<file path="config.mk">
export PLATFORM = asap7
export DESIGN_NAME = mc_ctrl_fsm_flat
export DESIGN_NICKNAME = d
export VERILOG_FILES = /design/src/rtl/mc_ctrl_fsm_pkg.sv /design/src/rtl/mc_ctrl_fsm_if.sv /design/src/rtl/mc_ctrl_fsm_decode.sv /design/src/rtl/mc_ctrl_fsm.sv /design/src/flat_wrapper.sv
export SDC_FILE = /design/constraint.sdc
export NUM_CORES = 1
export LEC_CHECK = 0
export BUFFER_PORTS_ARGS = -buffer_cell BUFx2_ASAP7_75t_R
export CAP_MARGIN = 10
export CORE_MARGIN = 3
export CORE_UTILIZATION = 40
export CORNER = TC
export DETAILED_ROUTE_END_ITERATION = 10
export GPL_ROUTABILITY_DRIVEN = 0
export GPL_TIMING_DRIVEN = 0
export HOLD_SLACK_MARGIN = 10.0
export PLACE_DENSITY = 0.74
export SKIP_CTS_REPAIR_TIMING = 1
export SYNTH_ARGS = -nofsm -noshare
export SYNTH_HDL_FRONTEND = slang
export SYNTH_HIERARCHICAL = 1
export SYNTH_MINIMUM_KEEP_SIZE = 0
export SYNTH_SLANG_ARGS = --single-unit
</file>
<file path="constraint.sdc">
# times in ps, capacitances in fF
create_clock -name clk -period 520 [get_ports clk]
set_clock_uncertainty 10 [all_clocks]
set_input_delay 104 -clock clk [delete_from_list [all_inputs] [get_ports clk]]
set_output_delay 104 -clock clk [all_outputs]
set_load 2 [all_outputs]
</file>
<file path="src/rtl/mc_ctrl_fsm_pkg.sv">
// Shared definitions for the multi-cycle MIPS controller: opcodes, functs,
// ALU/operand-select encodings, FSM states and decoded instruction classes.
package mips_pkg;

    localparam logic [5:0] OP_RTYPE = 6'b000000;
    localparam logic [5:0] OP_LW    = 6'b100011;
    localparam logic [5:0] OP_SW    = 6'b101011;
    localparam logic [5:0] OP_BNE   = 6'b000101;
    localparam logic [5:0] OP_ADDI  = 6'b001000;
    localparam logic [5:0] OP_SLTI  = 6'b001010;
    localparam logic [5:0] OP_ANDI  = 6'b001100;
    localparam logic [5:0] OP_ORI   = 6'b001101;

    localparam logic [5:0] FN_ADD = 6'b100000;
    localparam logic [5:0] FN_SUB = 6'b100010;
    localparam logic [5:0] FN_AND = 6'b100100;
    localparam logic [5:0] FN_OR  = 6'b100101;
    localparam logic [5:0] FN_SLT = 6'b101010;

    localparam logic [2:0] ALU_ADD = 3'b010;
    localparam logic [2:0] ALU_SUB = 3'b110;
    localparam logic [2:0] ALU_AND = 3'b000;
    localparam logic [2:0] ALU_OR  = 3'b001;
    localparam logic [2:0] ALU_SLT = 3'b111;

    localparam logic [1:0] SRCB_RT      = 2'b00;
    localparam logic [1:0] SRCB_FOUR    = 2'b01;
    localparam logic [1:0] SRCB_IMM     = 2'b10;
    localparam logic [1:0] SRCB_IMM_SH2 = 2'b11;

    typedef enum logic [3:0] {
        S_FETCH,
        S_DECODE,
        S_EXEC_R,
        S_WB_R,
        S_EXEC_I,
        S_WB_I,
        S_MEM_ADDR,
        S_MEM_RD,
        S_MEM_WB,
        S_MEM_WR,
        S_BRANCH,
        S_TRAP
    } state_e;

    typedef enum logic [2:0] {
        CLS_R,
        CLS_I,
        CLS_LW,
        CLS_SW,
        CLS_BNE
    } instr_cls_e;

endpackage

</file>
<file path="src/rtl/mc_ctrl_fsm_if.sv">
// Controller <-> datapath/memory bundle: IR fields and flags in, control strobes out.
interface mc_ctrl_fsm_if;

    logic [5:0] op_code;
    logic [5:0] op_funct;
    logic       alu_zero;
    logic       mem_ack;

    logic       mem_req;
    logic       mem_we;
    logic       i_or_d;
    logic       ir_write;
    logic       pc_write;
    logic       pc_src;
    logic       reg_write;
    logic       reg_dst;
    logic       mem_to_reg;
    logic       alu_src_a;
    logic [1:0] alu_src_b;
    logic [2:0] alu_op;
    logic       instr_done;
    logic       illegal;
    logic       bus_err;

    modport master (
        input  op_code, op_funct, alu_zero, mem_ack,
        output mem_req, mem_we, i_or_d, ir_write, pc_write, pc_src,
               reg_write, reg_dst, mem_to_reg, alu_src_a, alu_src_b, alu_op,
               instr_done, illegal, bus_err
    );

    modport slave (
        output op_code, op_funct, alu_zero, mem_ack,
        input  mem_req, mem_we, i_or_d, ir_write, pc_write, pc_src,
               reg_write, reg_dst, mem_to_reg, alu_src_a, alu_src_b, alu_op,
               instr_done, illegal, bus_err
    );

endinterface

</file>
<file path="src/rtl/mc_ctrl_fsm_decode.sv">
// Combinational instruction decode: opcode/funct -> instruction class, ALU
// operation for the execute step, and an unsupported-instruction flag.
module cu_instr_decode
    import mips_pkg::*;
(
    input  logic [5:0]  i_op_code,
    input  logic [5:0]  i_op_funct,
    output instr_cls_e  o_cls,
    output logic [2:0]  o_alu_op,
    output logic        o_illegal
);

    always_comb begin
        o_cls     = CLS_R;
        o_alu_op  = ALU_ADD;
        o_illegal = 1'b0;
        case (i_op_code)
            OP_RTYPE: begin
                case (i_op_funct)
                    FN_ADD:  o_alu_op = ALU_ADD;
                    FN_SUB:  o_alu_op = ALU_SUB;
                    FN_AND:  o_alu_op = ALU_AND;
                    FN_OR:   o_alu_op = ALU_OR;
                    FN_SLT:  o_alu_op = ALU_SLT;
                    default: o_illegal = 1'b1;
                endcase
            end
            OP_ADDI: begin o_cls = CLS_I; o_alu_op = ALU_ADD; end
            OP_SLTI: begin o_cls = CLS_I; o_alu_op = ALU_SLT; end
            OP_ANDI: begin o_cls = CLS_I; o_alu_op = ALU_AND; end
            OP_ORI:  begin o_cls = CLS_I; o_alu_op = ALU_OR;  end
            OP_LW:   o_cls = CLS_LW;
            OP_SW:   o_cls = CLS_SW;
            OP_BNE:  begin o_cls = CLS_BNE; o_alu_op = ALU_SUB; end
            default: o_illegal = 1'b1;
        endcase
    end

endmodule

</file>
<file path="src/rtl/mc_ctrl_fsm.sv">
// Multi-cycle MIPS controller: sequences the shared ALU, memory port and
// register file, with a memory-ack timeout and sticky illegal/bus-error flags.
//
// state      | meaning
// S_FETCH    | read instruction at PC, PC <= PC+4 on ack
// S_DECODE   | branch target into ALUOut, dispatch on opcode
// S_EXEC_R   | rs op rt
// S_WB_R     | write ALUOut to rd
// S_EXEC_I   | rs op sign-ext imm
// S_WB_I     | write ALUOut to rt
// S_MEM_ADDR | rs + sign-ext imm (load/store address)
// S_MEM_RD   | data read at ALUOut, wait for ack
// S_MEM_WB   | write memory data to rt
// S_MEM_WR   | data write at ALUOut, wait for ack
// S_BRANCH   | compare rs/rt, load PC from ALUOut if not equal
// S_TRAP     | halted until reset
module mc_ctrl_fsm
    import mips_pkg::*;
#(
    parameter int unsigned TIMEOUT_CYCLES = 15
)
(
    input  logic          clk,
    input  logic          rst_n,
    mc_ctrl_fsm_if.master bus
);

    localparam logic [7:0] TMO_LAST = 8'(TIMEOUT_CYCLES - 1);

    state_e     r_state;
    state_e     w_state_next;
    logic [7:0] r_tmo_cnt;
    logic       r_illegal;
    logic       r_bus_err;

    instr_cls_e w_cls;
    logic [2:0] w_dec_alu_op;
    logic       w_dec_illegal;

    logic       w_set_illegal;
    logic       w_set_bus_err;
    logic       w_tmo_expire;

    logic       w_mem_req;
    logic       w_mem_we;
    logic       w_i_or_d;
    logic       w_ir_write;
    logic       w_pc_write;
    logic       w_pc_src;
    logic       w_reg_write;
    logic       w_reg_dst;
    logic       w_mem_to_reg;
    logic       w_alu_src_a;
    logic [1:0] w_alu_src_b;
    logic [2:0] w_alu_op;
    logic       w_instr_done;

    cu_instr_decode u_decode (
        .i_op_code  (bus.op_code),
        .i_op_funct (bus.op_funct),
        .o_cls      (w_cls),
        .o_alu_op   (w_dec_alu_op),
        .o_illegal  (w_dec_illegal)
    );

    // One more missing ack would bring the wait to TIMEOUT_CYCLES; an ack this cycle still wins.
    assign w_tmo_expire = ~bus.mem_ack && (r_tmo_cnt == TMO_LAST);

    always_comb begin
        w_state_next  = r_state;
        w_set_illegal = 1'b0;
        w_set_bus_err = 1'b0;
        w_mem_req     = 1'b0;
        w_mem_we      = 1'b0;
        w_i_or_d      = 1'b0;
        w_ir_write    = 1'b0;
        w_pc_write    = 1'b0;
        w_pc_src      = 1'b0;
        w_reg_write   = 1'b0;
        w_reg_dst     = 1'b0;
        w_mem_to_reg  = 1'b0;
        w_alu_src_a   = 1'b0;
        w_alu_src_b   = SRCB_RT;
        w_alu_op      = ALU_AND;
        w_instr_done  = 1'b0;
        case (r_state)
            S_FETCH: begin
                w_mem_req   = 1'b1;
                w_alu_src_b = SRCB_FOUR;
                w_alu_op    = ALU_ADD;
                if (bus.mem_ack) begin
                    w_ir_write   = 1'b1;
                    w_pc_write   = 1'b1;
                    w_state_next = S_DECODE;
                end else if (w_tmo_expire) begin
                    w_set_bus_err = 1'b1;
                    w_state_next  = S_TRAP;
                end
            end
            S_DECODE: begin
                w_alu_src_b = SRCB_IMM_SH2;
                w_alu_op    = ALU_ADD;
                if (w_dec_illegal) begin
                    w_set_illegal = 1'b1;
                    w_state_next  = S_TRAP;
                end else begin
                    case (w_cls)
                        CLS_R:   w_state_next = S_EXEC_R;
                        CLS_I:   w_state_next = S_EXEC_I;
                        CLS_BNE: w_state_next = S_BRANCH;
                        default: w_state_next = S_MEM_ADDR;
                    endcase
                end
            end
            S_EXEC_R: begin
                w_alu_src_a  = 1'b1;
                w_alu_src_b  = SRCB_RT;
                w_alu_op     = w_dec_alu_op;
                w_state_next = S_WB_R;
            end
            S_WB_R: begin
                w_reg_write  = 1'b1;
                w_reg_dst    = 1'b1;
                w_instr_done = 1'b1;
                w_state_next = S_FETCH;
            end
            S_EXEC_I: begin
                w_alu_src_a  = 1'b1;
                w_alu_src_b  = SRCB_IMM;
                w_alu_op     = w_dec_alu_op;
                w_state_next = S_WB_I;
            end
            S_WB_I: begin
                w_reg_write  = 1'b1;
                w_instr_done = 1'b1;
                w_state_next = S_FETCH;
            end
            S_MEM_ADDR: begin
                w_alu_src_a  = 1'b1;
                w_alu_src_b  = SRCB_IMM;
                w_alu_op     = ALU_ADD;
                w_state_next = (w_cls == CLS_SW) ? S_MEM_WR : S_MEM_RD;
            end
            S_MEM_RD: begin
                w_mem_req = 1'b1;
                w_i_or_d  = 1'b1;
                if (bus.mem_ack) begin
                    w_state_next = S_MEM_WB;
                end else if (w_tmo_expire) begin
                    w_set_bus_err = 1'b1;
                    w_state_next  = S_TRAP;
                end
            end
            S_MEM_WB: begin
                w_reg_write  = 1'b1;
                w_mem_to_reg = 1'b1;
                w_instr_done = 1'b1;
                w_state_next = S_FETCH;
            end
            S_MEM_WR: begin
                w_mem_req = 1'b1;
                w_mem_we  = 1'b1;
                w_i_or_d  = 1'b1;
                if (bus.mem_ack) begin
                    w_instr_done = 1'b1;
                    w_state_next = S_FETCH;
                end else if (w_tmo_expire) begin
                    w_set_bus_err = 1'b1;
                    w_state_next  = S_TRAP;
                end
            end
            S_BRANCH: begin
                w_alu_src_a  = 1'b1;
                w_alu_src_b  = SRCB_RT;
                w_alu_op     = ALU_SUB;
                w_pc_src     = 1'b1;
                w_pc_write   = ~bus.alu_zero;
                w_instr_done = 1'b1;
                w_state_next = S_FETCH;
            end
            default: w_state_next = S_TRAP;
        endcase
    end

    always_ff @(posedge clk or negedge rst_n) begin
        if (!rst_n) begin
            r_state   <= S_FETCH;
            r_tmo_cnt <= '0;
            r_illegal <= 1'b0;
            r_bus_err <= 1'b0;
        end else begin
            r_state <= w_state_next;
            if (w_state_next != r_state) begin
                r_tmo_cnt <= '0;
            end else if (w_mem_req && !bus.mem_ack) begin
                r_tmo_cnt <= r_tmo_cnt + 8'd1;
            end
            if (w_set_illegal) begin
                r_illegal <= 1'b1;
            end
            if (w_set_bus_err) begin
                r_bus_err <= 1'b1;
            end
        end
    end

    // The state register resets to FETCH, whose mem_req is 1, so every output is gated by rst_n.
    assign bus.mem_req    = rst_n & w_mem_req;
    assign bus.mem_we     = rst_n & w_mem_we;
    assign bus.i_or_d     = rst_n & w_i_or_d;
    assign bus.ir_write   = rst_n & w_ir_write;
    assign bus.pc_write   = rst_n & w_pc_write;
    assign bus.pc_src     = rst_n & w_pc_src;
    assign bus.reg_write  = rst_n & w_reg_write;
    assign bus.reg_dst    = rst_n & w_reg_dst;
    assign bus.mem_to_reg = rst_n & w_mem_to_reg;
    assign bus.alu_src_a  = rst_n & w_alu_src_a;
    assign bus.alu_src_b  = {2{rst_n}} & w_alu_src_b;
    assign bus.alu_op     = {3{rst_n}} & w_alu_op;
    assign bus.instr_done = rst_n & w_instr_done;
    assign bus.illegal    = rst_n & r_illegal;
    assign bus.bus_err    = rst_n & r_bus_err;

endmodule

</file>
<file path="src/flat_wrapper.sv">
// flat-port wrapper written by rule: the top's interface ports become plain ports
module mc_ctrl_fsm_flat import mips_pkg::*;
#(
    parameter int unsigned TIMEOUT_CYCLES = 15
)
  (clk, rst_n, bus_op_code, bus_op_funct, bus_alu_zero, bus_mem_ack, bus_mem_req, bus_mem_we, bus_i_or_d, bus_ir_write, bus_pc_write, bus_pc_src, bus_reg_write, bus_reg_dst, bus_mem_to_reg, bus_alu_src_a, bus_alu_src_b, bus_alu_op, bus_instr_done, bus_illegal, bus_bus_err);
  mc_ctrl_fsm_if bus_i ();
  input  logic clk;
  input  logic rst_n;
  input wire logic [$bits(bus_i.op_code)-1:0] bus_op_code;
  input wire logic [$bits(bus_i.op_funct)-1:0] bus_op_funct;
  input wire logic [$bits(bus_i.alu_zero)-1:0] bus_alu_zero;
  input wire logic [$bits(bus_i.mem_ack)-1:0] bus_mem_ack;
  output wire logic [$bits(bus_i.mem_req)-1:0] bus_mem_req;
  output wire logic [$bits(bus_i.mem_we)-1:0] bus_mem_we;
  output wire logic [$bits(bus_i.i_or_d)-1:0] bus_i_or_d;
  output wire logic [$bits(bus_i.ir_write)-1:0] bus_ir_write;
  output wire logic [$bits(bus_i.pc_write)-1:0] bus_pc_write;
  output wire logic [$bits(bus_i.pc_src)-1:0] bus_pc_src;
  output wire logic [$bits(bus_i.reg_write)-1:0] bus_reg_write;
  output wire logic [$bits(bus_i.reg_dst)-1:0] bus_reg_dst;
  output wire logic [$bits(bus_i.mem_to_reg)-1:0] bus_mem_to_reg;
  output wire logic [$bits(bus_i.alu_src_a)-1:0] bus_alu_src_a;
  output wire logic [$bits(bus_i.alu_src_b)-1:0] bus_alu_src_b;
  output wire logic [$bits(bus_i.alu_op)-1:0] bus_alu_op;
  output wire logic [$bits(bus_i.instr_done)-1:0] bus_instr_done;
  output wire logic [$bits(bus_i.illegal)-1:0] bus_illegal;
  output wire logic [$bits(bus_i.bus_err)-1:0] bus_bus_err;
  assign bus_i.op_code = bus_op_code;
  assign bus_i.op_funct = bus_op_funct;
  assign bus_i.alu_zero = bus_alu_zero;
  assign bus_i.mem_ack = bus_mem_ack;
  assign bus_mem_req = bus_i.mem_req;
  assign bus_mem_we = bus_i.mem_we;
  assign bus_i_or_d = bus_i.i_or_d;
  assign bus_ir_write = bus_i.ir_write;
  assign bus_pc_write = bus_i.pc_write;
  assign bus_pc_src = bus_i.pc_src;
  assign bus_reg_write = bus_i.reg_write;
  assign bus_reg_dst = bus_i.reg_dst;
  assign bus_mem_to_reg = bus_i.mem_to_reg;
  assign bus_alu_src_a = bus_i.alu_src_a;
  assign bus_alu_src_b = bus_i.alu_src_b;
  assign bus_alu_op = bus_i.alu_op;
  assign bus_instr_done = bus_i.instr_done;
  assign bus_illegal = bus_i.illegal;
  assign bus_bus_err = bus_i.bus_err;
  mc_ctrl_fsm #(.TIMEOUT_CYCLES(TIMEOUT_CYCLES)) u_core (.clk(clk), .rst_n(rst_n), .bus(bus_i));
endmodule
</file>
==> results.py, run 1 <==
metrics = {
    "route": {
        "drt-m2-wl_um": 206,
        "via_per_inst": 6.83,
        "drc": 0,
        "drtIter0Drc": 62,
        "via_count": 2130,
        "routed_wl_um": 604,
        "wl_m3_um": 261,
        "first_pass_iters": 3,
        "wl_per_cell_um": 1.94,
        "route.m4.wl_um": 109,
        "drtAntennaViolNets": 0,
    },
    "clock_network": {
        "cts.sinks": 14,
        "insertion_delay_ps": 44,
        "cts_root_buf": "BUFx2",
        "cts_made_buffers": 3,
        "tritoncts": "built",
        "cts.clk_slew.worst_paths_ps": 28,
        "clockBufferDepth": 2,
        "htreeDepth": 1,
    },
    "critical_path": {
        "path_class": "in2out",
        "end_kind": "output pin",
        "crit_path_start_kind": "input pin",
        "arrival_ps": 353,
        "required_ps": 406,
        "critical_path.max_fanout": 2,
    },
    "sta": {
        "worst_slew_pin_slew_ps": 93.1,
        "slew-limit-headroom_pct": 70.9,
        "min_period_over_period_pct": 89.7,
        "setup_violations": 0,
        "fmax_mhz": 2140,
        "setup_ws_ps": 53.4,
        "grt_setup_unrepaired": "no",
        "slew_viol_final": 0,
        "setup_tns_ps": 0,
        "period_needed_ps": 467,
        "finalHoldViolCount": 0,
        "hold_ws_ps": 53.5,
    },
    "grt": {
        "grt-ovfl-total": 0,
        "grt.total_usage_pct": 3.75,
        "grt_pass1_wl_um": 951,
        "grt_max_degree": 22,
        "grt_pass1_vias": 1920,
    },
    "yosys": {
        "syn_avg_cell_area_um2": 0.117,
        "synth_most_common_cell": "INVx1",
        "synth_warnings": 34,
        "synth_seq_cells": 14,
        "ys_seq_area_share_pct": 21.7,
        "netlist_area_um2": 24.4,
        "async_reset_ff_share_pct": 100,
        "synth_common_cells": "INVx1 (18), AND2x2 (17), AO21x1 (15), DFFASRHQNx1 (14), AND3x1 (12)",
        "synthTopCellsByArea": "DFFASRHQNx1 (22%), AND2x2 (6.1%), AO21x1 (5.4%)",
        "syn_inst": 208,
        "ys_types": 39,
        "synth_top_area_share_pct": 21.7,
        "synth_area_leader_cell": "DFFASRHQNx1",
        "synth_flop_cell": "DFFASRHQNx1",
    },
    "run_status": {
        "outcome": "finished, final reports clean",
    },
    "layout": {
        "fin_area_um2": 29.3,
        "syn2layout_area_growth_pct": 19.9,
        "drive_above_1_share_pct": 43.8,
        "fillers": 332,
        "final_core_util_pct": 49.8,
        "diodes": 0,
        "fin_cells": 312,
        "final_nets": 273,
    },
    "floorplan": {
        "io_pins": 34,
        "fp.dieH_um": 13.8,
        "core_area_um2": 58.8,
        "die_x_um": 13.8,
        "die-area_um2": 191,
        "initial_core_util_pct": 41.5,
        "rows": 28,
    },
    "power": {
        "p_per_area_nw_per_um2": 7900,
        "irDropWorstVdd_uv": 1840,
        "power_mw": 0.231,
        "p_leak_nw": 23.8,
    },
    "place": {
        "pre_cts_ws_ps": 53.7,
        "dpl_cell_area_um2": 28.9,
        "port_buffers": 31,
        "dpl.hpwl_um": 476,
        "dpl.cell_count": 308,
    },
    "flow_run": {
        "maxCapViolations": 0,
    },
    "worst_hold_path": {
        "hold_class": "in2async",
    },
}
[metal layers]
metal,vias to the layer above,GRT usage [%],part of all wire [%]
M7,-,0,0
M3,140,6.51,43
M6,0,0,0
M5,0,1.49,4.5
M4,12,3.12,18
M2,1136,7.41,34
M1,842,-,-
[placed cells by master (no fill, tap or decap), types with 7 or more instances in the layout]
cell,instances
BUFx2,42
INVx1,18
AND2x2,17
AO21x1,15
DFFASRHQNx1,14
TIEHIx1,14
AND3x1,12
NOR2x1,11
OR4x1,9
OA21x2,9
AND3x2,8
OR3x1,7
OAI21x1,7
[registers in the layout, indices dropped and copies added, names as in the netlist]
register	count
u_core/r_tmo_cnt	8
u_core/r_bus_err	1
u_core/r_illegal	1
u_core/r_state	4
[report_power, final]
part | switching [mW] | leakage [nW] | internal, mW
logic | 0.0973 | 21.3 | 0.0786
clock network | 0.0115 | 0.443 | 0.0124
registers | 0.00341 | 2.13 | 0.0279
[logic make-up after synthesis]
logic type,Yosys count,share of synthesized area [%]
buffers and inverters,36,9.62
flip-flops,14,21.7
AO/OA/AOI/OAI,55,25.4
other,1,0.179
XOR/XNOR,7,4.60
AND/OR/NAND/NOR,95,38.5
[critical path, stage by stage]
cell and delay (ps):
BUFx2 16, INVx2 7, OR5x1 50, OR4x1 39
AO21x2 25, OR3x1 28, AO33x2 40, AND2x2 20
BUFx2 22
[worst paths after layout]
path / from / end / slack [ps] / cells past startpoint
worst min-delay path: rst_n / u_core/r_tmo_cnt[4] / 53 / 1
worst min register to register: u_core/r_illegal / u_core/r_illegal / 56 / 2
worst max register to register: u_core/r_state[2] / u_core/r_tmo_cnt[6] / 164 / 7
min in group clk: u_core/r_illegal / u_core/r_illegal / 56 / 2
worst max-delay path: bus_op_funct[2] / bus_alu_op[1] / 53 / 9
max in group asynchronous: rst_n / u_core/r_state[0] / 419 / 1
[final cells by class]
type                    instances  area, um2  share of cell area (%)
plain buffers                  14       1.28                    4.38
clock buffers                   4      0.394                    1.35
inverters                      22       1.06                    3.64
multi-input cells             157       16.7                    57.1
flip-flops and latches         14       5.31                    18.1
well taps                      56       1.63                    5.58
tie cells                      14      0.612                    2.09
repair buffers                 31       2.26                    7.72
(Power assumes the default switching activity.)
==> run 2, diff against run 1 <==
--- a/config.mk
+++ b/config.mk
@@ -14,7 +14,6 @@
 export GPL_ROUTABILITY_DRIVEN = 0
 export GPL_TIMING_DRIVEN = 0
 export HOLD_SLACK_MARGIN = 10.0
-export PLACE_DENSITY = 0.74
 export SKIP_CTS_REPAIR_TIMING = 1
 export SYNTH_ARGS = -nofsm -noshare
 export SYNTH_HDL_FRONTEND = slang
==> results.py, run 2 (same netlist as run 1, synthesis figures left out) <==
metrics = {
    "layout": {
        "largest_register_ffs": 8,
        "diodes": 0,
        "fillers": 351,
        "drive_above_1_share_pct": 43.8,
        "final_nets": 273,
        "layout_commonest_cell": "BUFx2",
        "reg_top3": "u_core/r_tmo_cnt: 8 flops, u_core/r_state: 4 flops",
        "syn2layout_area_growth_pct": 19.9,
        "largest_register": "u_core/r_tmo_cnt",
        "final_cell_mix": "BUFx2 (42), INVx1 (18), AND2x2 (17)",
    },
    "sta": {
        "finalHoldViolCount": 0,
        "period_needed_ps": 471,
        "fmax_mhz": 2120,
        "setup_violations": 0,
        "worst_slew_pin_slew_ps": 91.3,
        "slew_viol_final": 0,
        "grt_setup_unrepaired": "no",
        "setup_tns_ps": 0,
        "slew-limit-headroom_pct": 71.5,
        "min_period_over_period_pct": 90.5,
    },
    "critical_path": {
        "rr_worst_depth": 7,
        "arrival_ps": 357,
        "path_class": "in2out",
        "critical_path.max_fanout": 2,
        "crit_path_start_kind": "input pin",
        "required_ps": 406,
        "end_kind": "output pin",
    },
    "power": {
        "power.share.combinational_pct": 76.4,
        "swShare_pct": 48.8,
        "internal_power_mw": 0.119,
        "irDropWorstVdd_uv": 1720,
        "switchingPower_mw": 0.113,
        "clockPowerShare_pct": 10.1,
        "p_leak_nw": 23.8,
        "power_mw": 0.232,
        "seqPwrFrac_pct": 13.5,
        "p_per_area_nw_per_um2": 7940,
    },
    "route": {
        "via_per_inst": 7.02,
        "wl_per_cell_um": 2.04,
        "first_pass_iters": 4,
        "routed_wl_um": 637,
        "drtIter0Drc": 53,
        "via_count": 2189,
        "wl_m3_um": 306,
        "drtAntennaViolNets": 0,
        "drt-m2-wl_um": 232,
        "route.m4.wl_um": 57,
        "drc": 0,
    },
    "clock_network": {
        "cts_root_buf": "BUFx2",
        "cts.clk_slew.worst_paths_ps": 25,
        "htreeDepth": 1,
        "cts_made_buffers": 3,
        "clockBufferDepth": 2,
        "cts.sinks": 14,
        "insertion_delay_ps": 45,
        "tritoncts": "built",
    },
    "grt": {
        "grt_max_degree": 22,
        "grt-ovfl-total": 0,
        "grt_pass1_vias": 1916,
        "grt.total_usage_pct": 3.86,
        "grt_pass1_wl_um": 980,
    },
    "floorplan": {
        "fp.dieH_um": 13.8,
        "die_x_um": 13.8,
        "io_pins": 34,
        "die-area_um2": 191,
        "rows": 28,
        "initial_core_util_pct": 41.5,
        "core_area_um2": 58.8,
    },
    "place": {
        "dpl.hpwl_um": 496,
        "port_buffers": 31,
    },
    "run_status": {
        "outcome": "finished, final reports clean",
    },
    "flow_run": {
        "maxCapViolations": 0,
    },
    "worst_hold_path": {
        "hold_class": "in2async",
    },
}
[run 2: per-stage QoR]
stage	instances	worst slack, ps	area [um2]	util (%)	hold WS [ps]
2_1_floorplan	221	98.3	25.0	-	55.6
3_3_place_gp	308	50.5	28.9	49.1	57.7
3_5_place_dp	308	51.7	28.9	49.1	57.9
4_1_cts	312	50.8	29.3	49.8	55.2
5_1_grt	312	45.7	29.3	49.8	55.2
6_report	312	49.2	29.3	49.8	55.2
[run 2: worst paths after layout]
path / start / to / slack (ps)
worst max register to register: u_core/r_state[0] / u_core/r_tmo_cnt[4] / 169
max in group asynchronous: rst_n / u_core/r_state[2] / 419
worst min register to register: u_core/r_illegal / u_core/r_illegal / 56
min in group clk: u_core/r_illegal / u_core/r_illegal / 56
worst max-delay path: bus_op_funct[2] / bus_alu_op[1] / 49
worst min-delay path: rst_n / u_core/r_tmo_cnt[6] / 55
[run 2: cell type report]
type | instances | area, um2 | area share (%)
clock buffers | 4 | 0.394 | 1.35
plain buffers | 14 | 1.28 | 4.38
multi-input cells | 157 | 16.7 | 57.1
well taps | 56 | 1.63 | 5.58
inverters | 22 | 1.06 | 3.64
repair buffers | 31 | 2.26 | 7.72
tie cells | 14 | 0.612 | 2.09
flip-flops and latches | 14 | 5.31 | 18.1
[run 2: per-layer routing]
metal  vias to the layer above  GRT usage [%]
M7                           -              0
M6                           0              0
M5                           2           1.74
M4                          40           1.22
M3                         132           7.58
M2                        1173           8.19
M1                         842              -
[run 2: worst max-delay path: stages]
cell and delay, ps:
BUFx2 16, INVx2 8, OR5x1 51, OR4x1 40, AO21x2 27, OR3x1 28
AO33x2 41, AND2x2 20, BUFx2 21
[run 2: power groups by stage]
stage	logic [mW]	registers (mW)	clock network, mW
after floorplan	0.146	0.0315	0
after global placement	0.178	0.0320	0
after detailed placement	0.177	0.0321	0
after CTS	0.178	0.0314	0.0238
after global routing	0.185	0.0316	0.0247
final	0.178	0.0313	0.0234
==> run 3, diff against run 2 <==
--- a/config.mk
+++ b/config.mk
@@ -14,6 +14,7 @@
 export GPL_ROUTABILITY_DRIVEN = 0
 export GPL_TIMING_DRIVEN = 0
 export HOLD_SLACK_MARGIN = 10.0
+export MAX_ROUTING_LAYER = M5
 export SKIP_CTS_REPAIR_TIMING = 1
 export SYNTH_ARGS = -nofsm -noshare
 export SYNTH_HDL_FRONTEND = slang
==> results.py, run 3 (same netlist as run 1, synthesis figures left out) <==
metrics = {
    "worst_hold_path": {
        "hold_class": "reg2reg",
    },
    "sta": {
        "worst_slew_pin_slew_ps": 91.4,
        "finalHoldViolCount": 0,
        "fmax_mhz": 2130,
        "setup_violations": 0,
        "slew_viol_final": 0,
        "grt_setup_unrepaired": "no",
        "min_period_over_period_pct": 90.4,
        "setup_tns_ps": 0,
        "slew-limit-headroom_pct": 71.5,
        "period_needed_ps": 470,
        "hold_ws_ps": 56.1,
    },
    "critical_path": {
        "critical_path.max_fanout": 2,
        "cp.buffers_inverters": 3,
        "crit_family": "simple AND/OR/NAND/NOR gates",
        "cpMaxStageDelayCell": "OR5x1",
        "arrival_ps": 356,
        "worst_path_largest_cell_delay_ps": 51,
        "required_ps": 406,
        "crit_top_cell": "BUFx2",
        "r2r_start": "u_core/r_state[0]",
        "end_kind": "output pin",
        "reg2reg_to": "u_core/r_tmo_cnt[4]",
        "worst-path-stages": 9,
        "path_cells": "BUFx2, INVx2, OR5x1, OR4x1, AO21x2, OR3x1, AO33x2, AND2x2, BUFx2",
        "cp-startpoint": "bus_op_funct[2]",
        "crit_path_start_kind": "input pin",
        "regToRegSetupSlack_ps": 169,
        "rr_worst_depth": 7,
        "endpoint": "bus_alu_op[1]",
        "path_class": "in2out",
    },
    "clock_network": {
        "tritoncts": "built",
        "htreeDepth": 1,
        "cts_made_buffers": 3,
        "cts.clk_slew.worst_paths_ps": 29,
        "cts_root_buf": "BUFx2",
        "insertion_delay_ps": 44,
        "clockBufferDepth": 2,
        "cts.sinks": 14,
    },
    "run_status": {
        "outcome": "finished, final reports clean",
    },
    "place": {
        "dpl_cell_area_um2": 28.9,
        "port_buffers": 31,
        "dpl.cell_count": 308,
        "dpl.hpwl_um": 496,
    },
    "layout": {
        "syn2layout_area_growth_pct": 19.9,
        "fin_cells": 312,
        "fin_area_um2": 29.3,
        "diodes": 0,
        "largest_register_ffs": 8,
        "layout_commonest_cell": "BUFx2",
        "fillers": 351,
        "register_area_um2": 5.31,
        "final_cell_mix": "BUFx2 (42), INVx1 (18), AND2x2 (17)",
        "drive_above_1_share_pct": 43.8,
        "largest_register": "u_core/r_tmo_cnt",
        "multi_input_area_um2": 16.7,
        "final_nets": 273,
        "reg_top3": "u_core/r_tmo_cnt: 8 flops, u_core/r_state: 4 flops",
    },
    "power": {
        "power_mw": 0.232,
        "irDropWorstVdd_uv": 1700,
        "p_leak_nw": 23.8,
        "p_per_area_nw_per_um2": 7910,
    },
    "grt": {
        "grt.total_usage_pct": 5.02,
        "grt_pass1_vias": 1907,
        "grt_max_degree": 22,
        "grt_pass1_wl_um": 979,
        "grt-ovfl-total": 0,
    },
    "flow_run": {
        "maxCapViolations": 0,
    },
    "floorplan": {
        "fp.dieH_um": 13.8,
        "die-area_um2": 191,
        "rows": 28,
        "die_x_um": 13.8,
        "initial_core_util_pct": 41.5,
        "io_pins": 34,
        "core_area_um2": 58.8,
    },
    "route": {
        "via_count": 2150,
        "via_per_inst": 6.89,
        "drtAntennaViolNets": 0,
        "routed_wl_um": 633,
        "drt-m2-wl_um": 236,
        "drtIter0Drc": 56,
        "drc": 0,
        "route.m4.wl_um": 48,
        "wl_m3_um": 323,
        "first_pass_iters": 4,
        "wl_per_cell_um": 2.03,
    },
}
[run 3: cell counts in the layout (fill, tap and decap cells not counted)]
No cell type changed its count.
[run 3: through the flow]
step / setup slack [ps] / utilization (%)
final: 50.0 / 49.8
after global routing: 45.7 / 49.8
after CTS: 50.8 / 49.8
after detailed placement: 51.6 / 49.1
after global placement: 50.5 / 49.1
after floorplan: 98.3 / -
[run 3: where the power goes]
group / switching, mW / internal, mW / leakage, nW
Combinational: 0.0985 / 0.0786 / 21.3
Clock: 0.0108 / 0.0123 / 0.443
Sequential: 0.00346 / 0.0279 / 2.13
Total: 0.113 / 0.119 / 23.8
[run 3: worst min path at each step]
stage | start | to | slack [ps] | cells after the start
floorplan | u_core/r_bus_err | u_core/r_bus_err | 56 | 2
global placement | u_core/r_illegal | u_core/r_illegal | 58 | 2
detailed placement | u_core/r_illegal | u_core/r_illegal | 58 | 2
CTS | rst_n | u_core/r_tmo_cnt[7] | 55 | 1
global route | rst_n | u_core/r_tmo_cnt[6] | 55 | 1
finish | u_core/r_illegal | u_core/r_illegal | 56 | 2
[run 3: worst min-delay path, cell delays in order (launching register included)]
cell and delay, ps:
DFFASRHQNx1 56, INVx1 10, AO21x1 18
[run 3: cell type report]
cell class                      instances  area share (%)
Multi-Input combinational cell        157            57.1
Sequential cell                        14            18.1
Timing Repair Buffer                   31            7.72
Tap cell                               56            5.58
Buffer                                 14            4.38
Inverter                               22            3.64
Tie cell                               14            2.09
Clock buffer                            4            1.35
[run 3: metal layers]
| metal | GRT usage [%] | part of all wire (%) | vias to the layer above |
|---|---|---|---|
| M3 | 7.95 | 51 | 108 |
| M2 | 8.16 | 37 | 1169 |
| M6 | - | 0 | 0 |
| M1 | - | - | 842 |
| M4 | 1.18 | 7.6 | 31 |
| M7 | - | 0 | - |
| M5 | 1.31 | 3.8 | 0 |
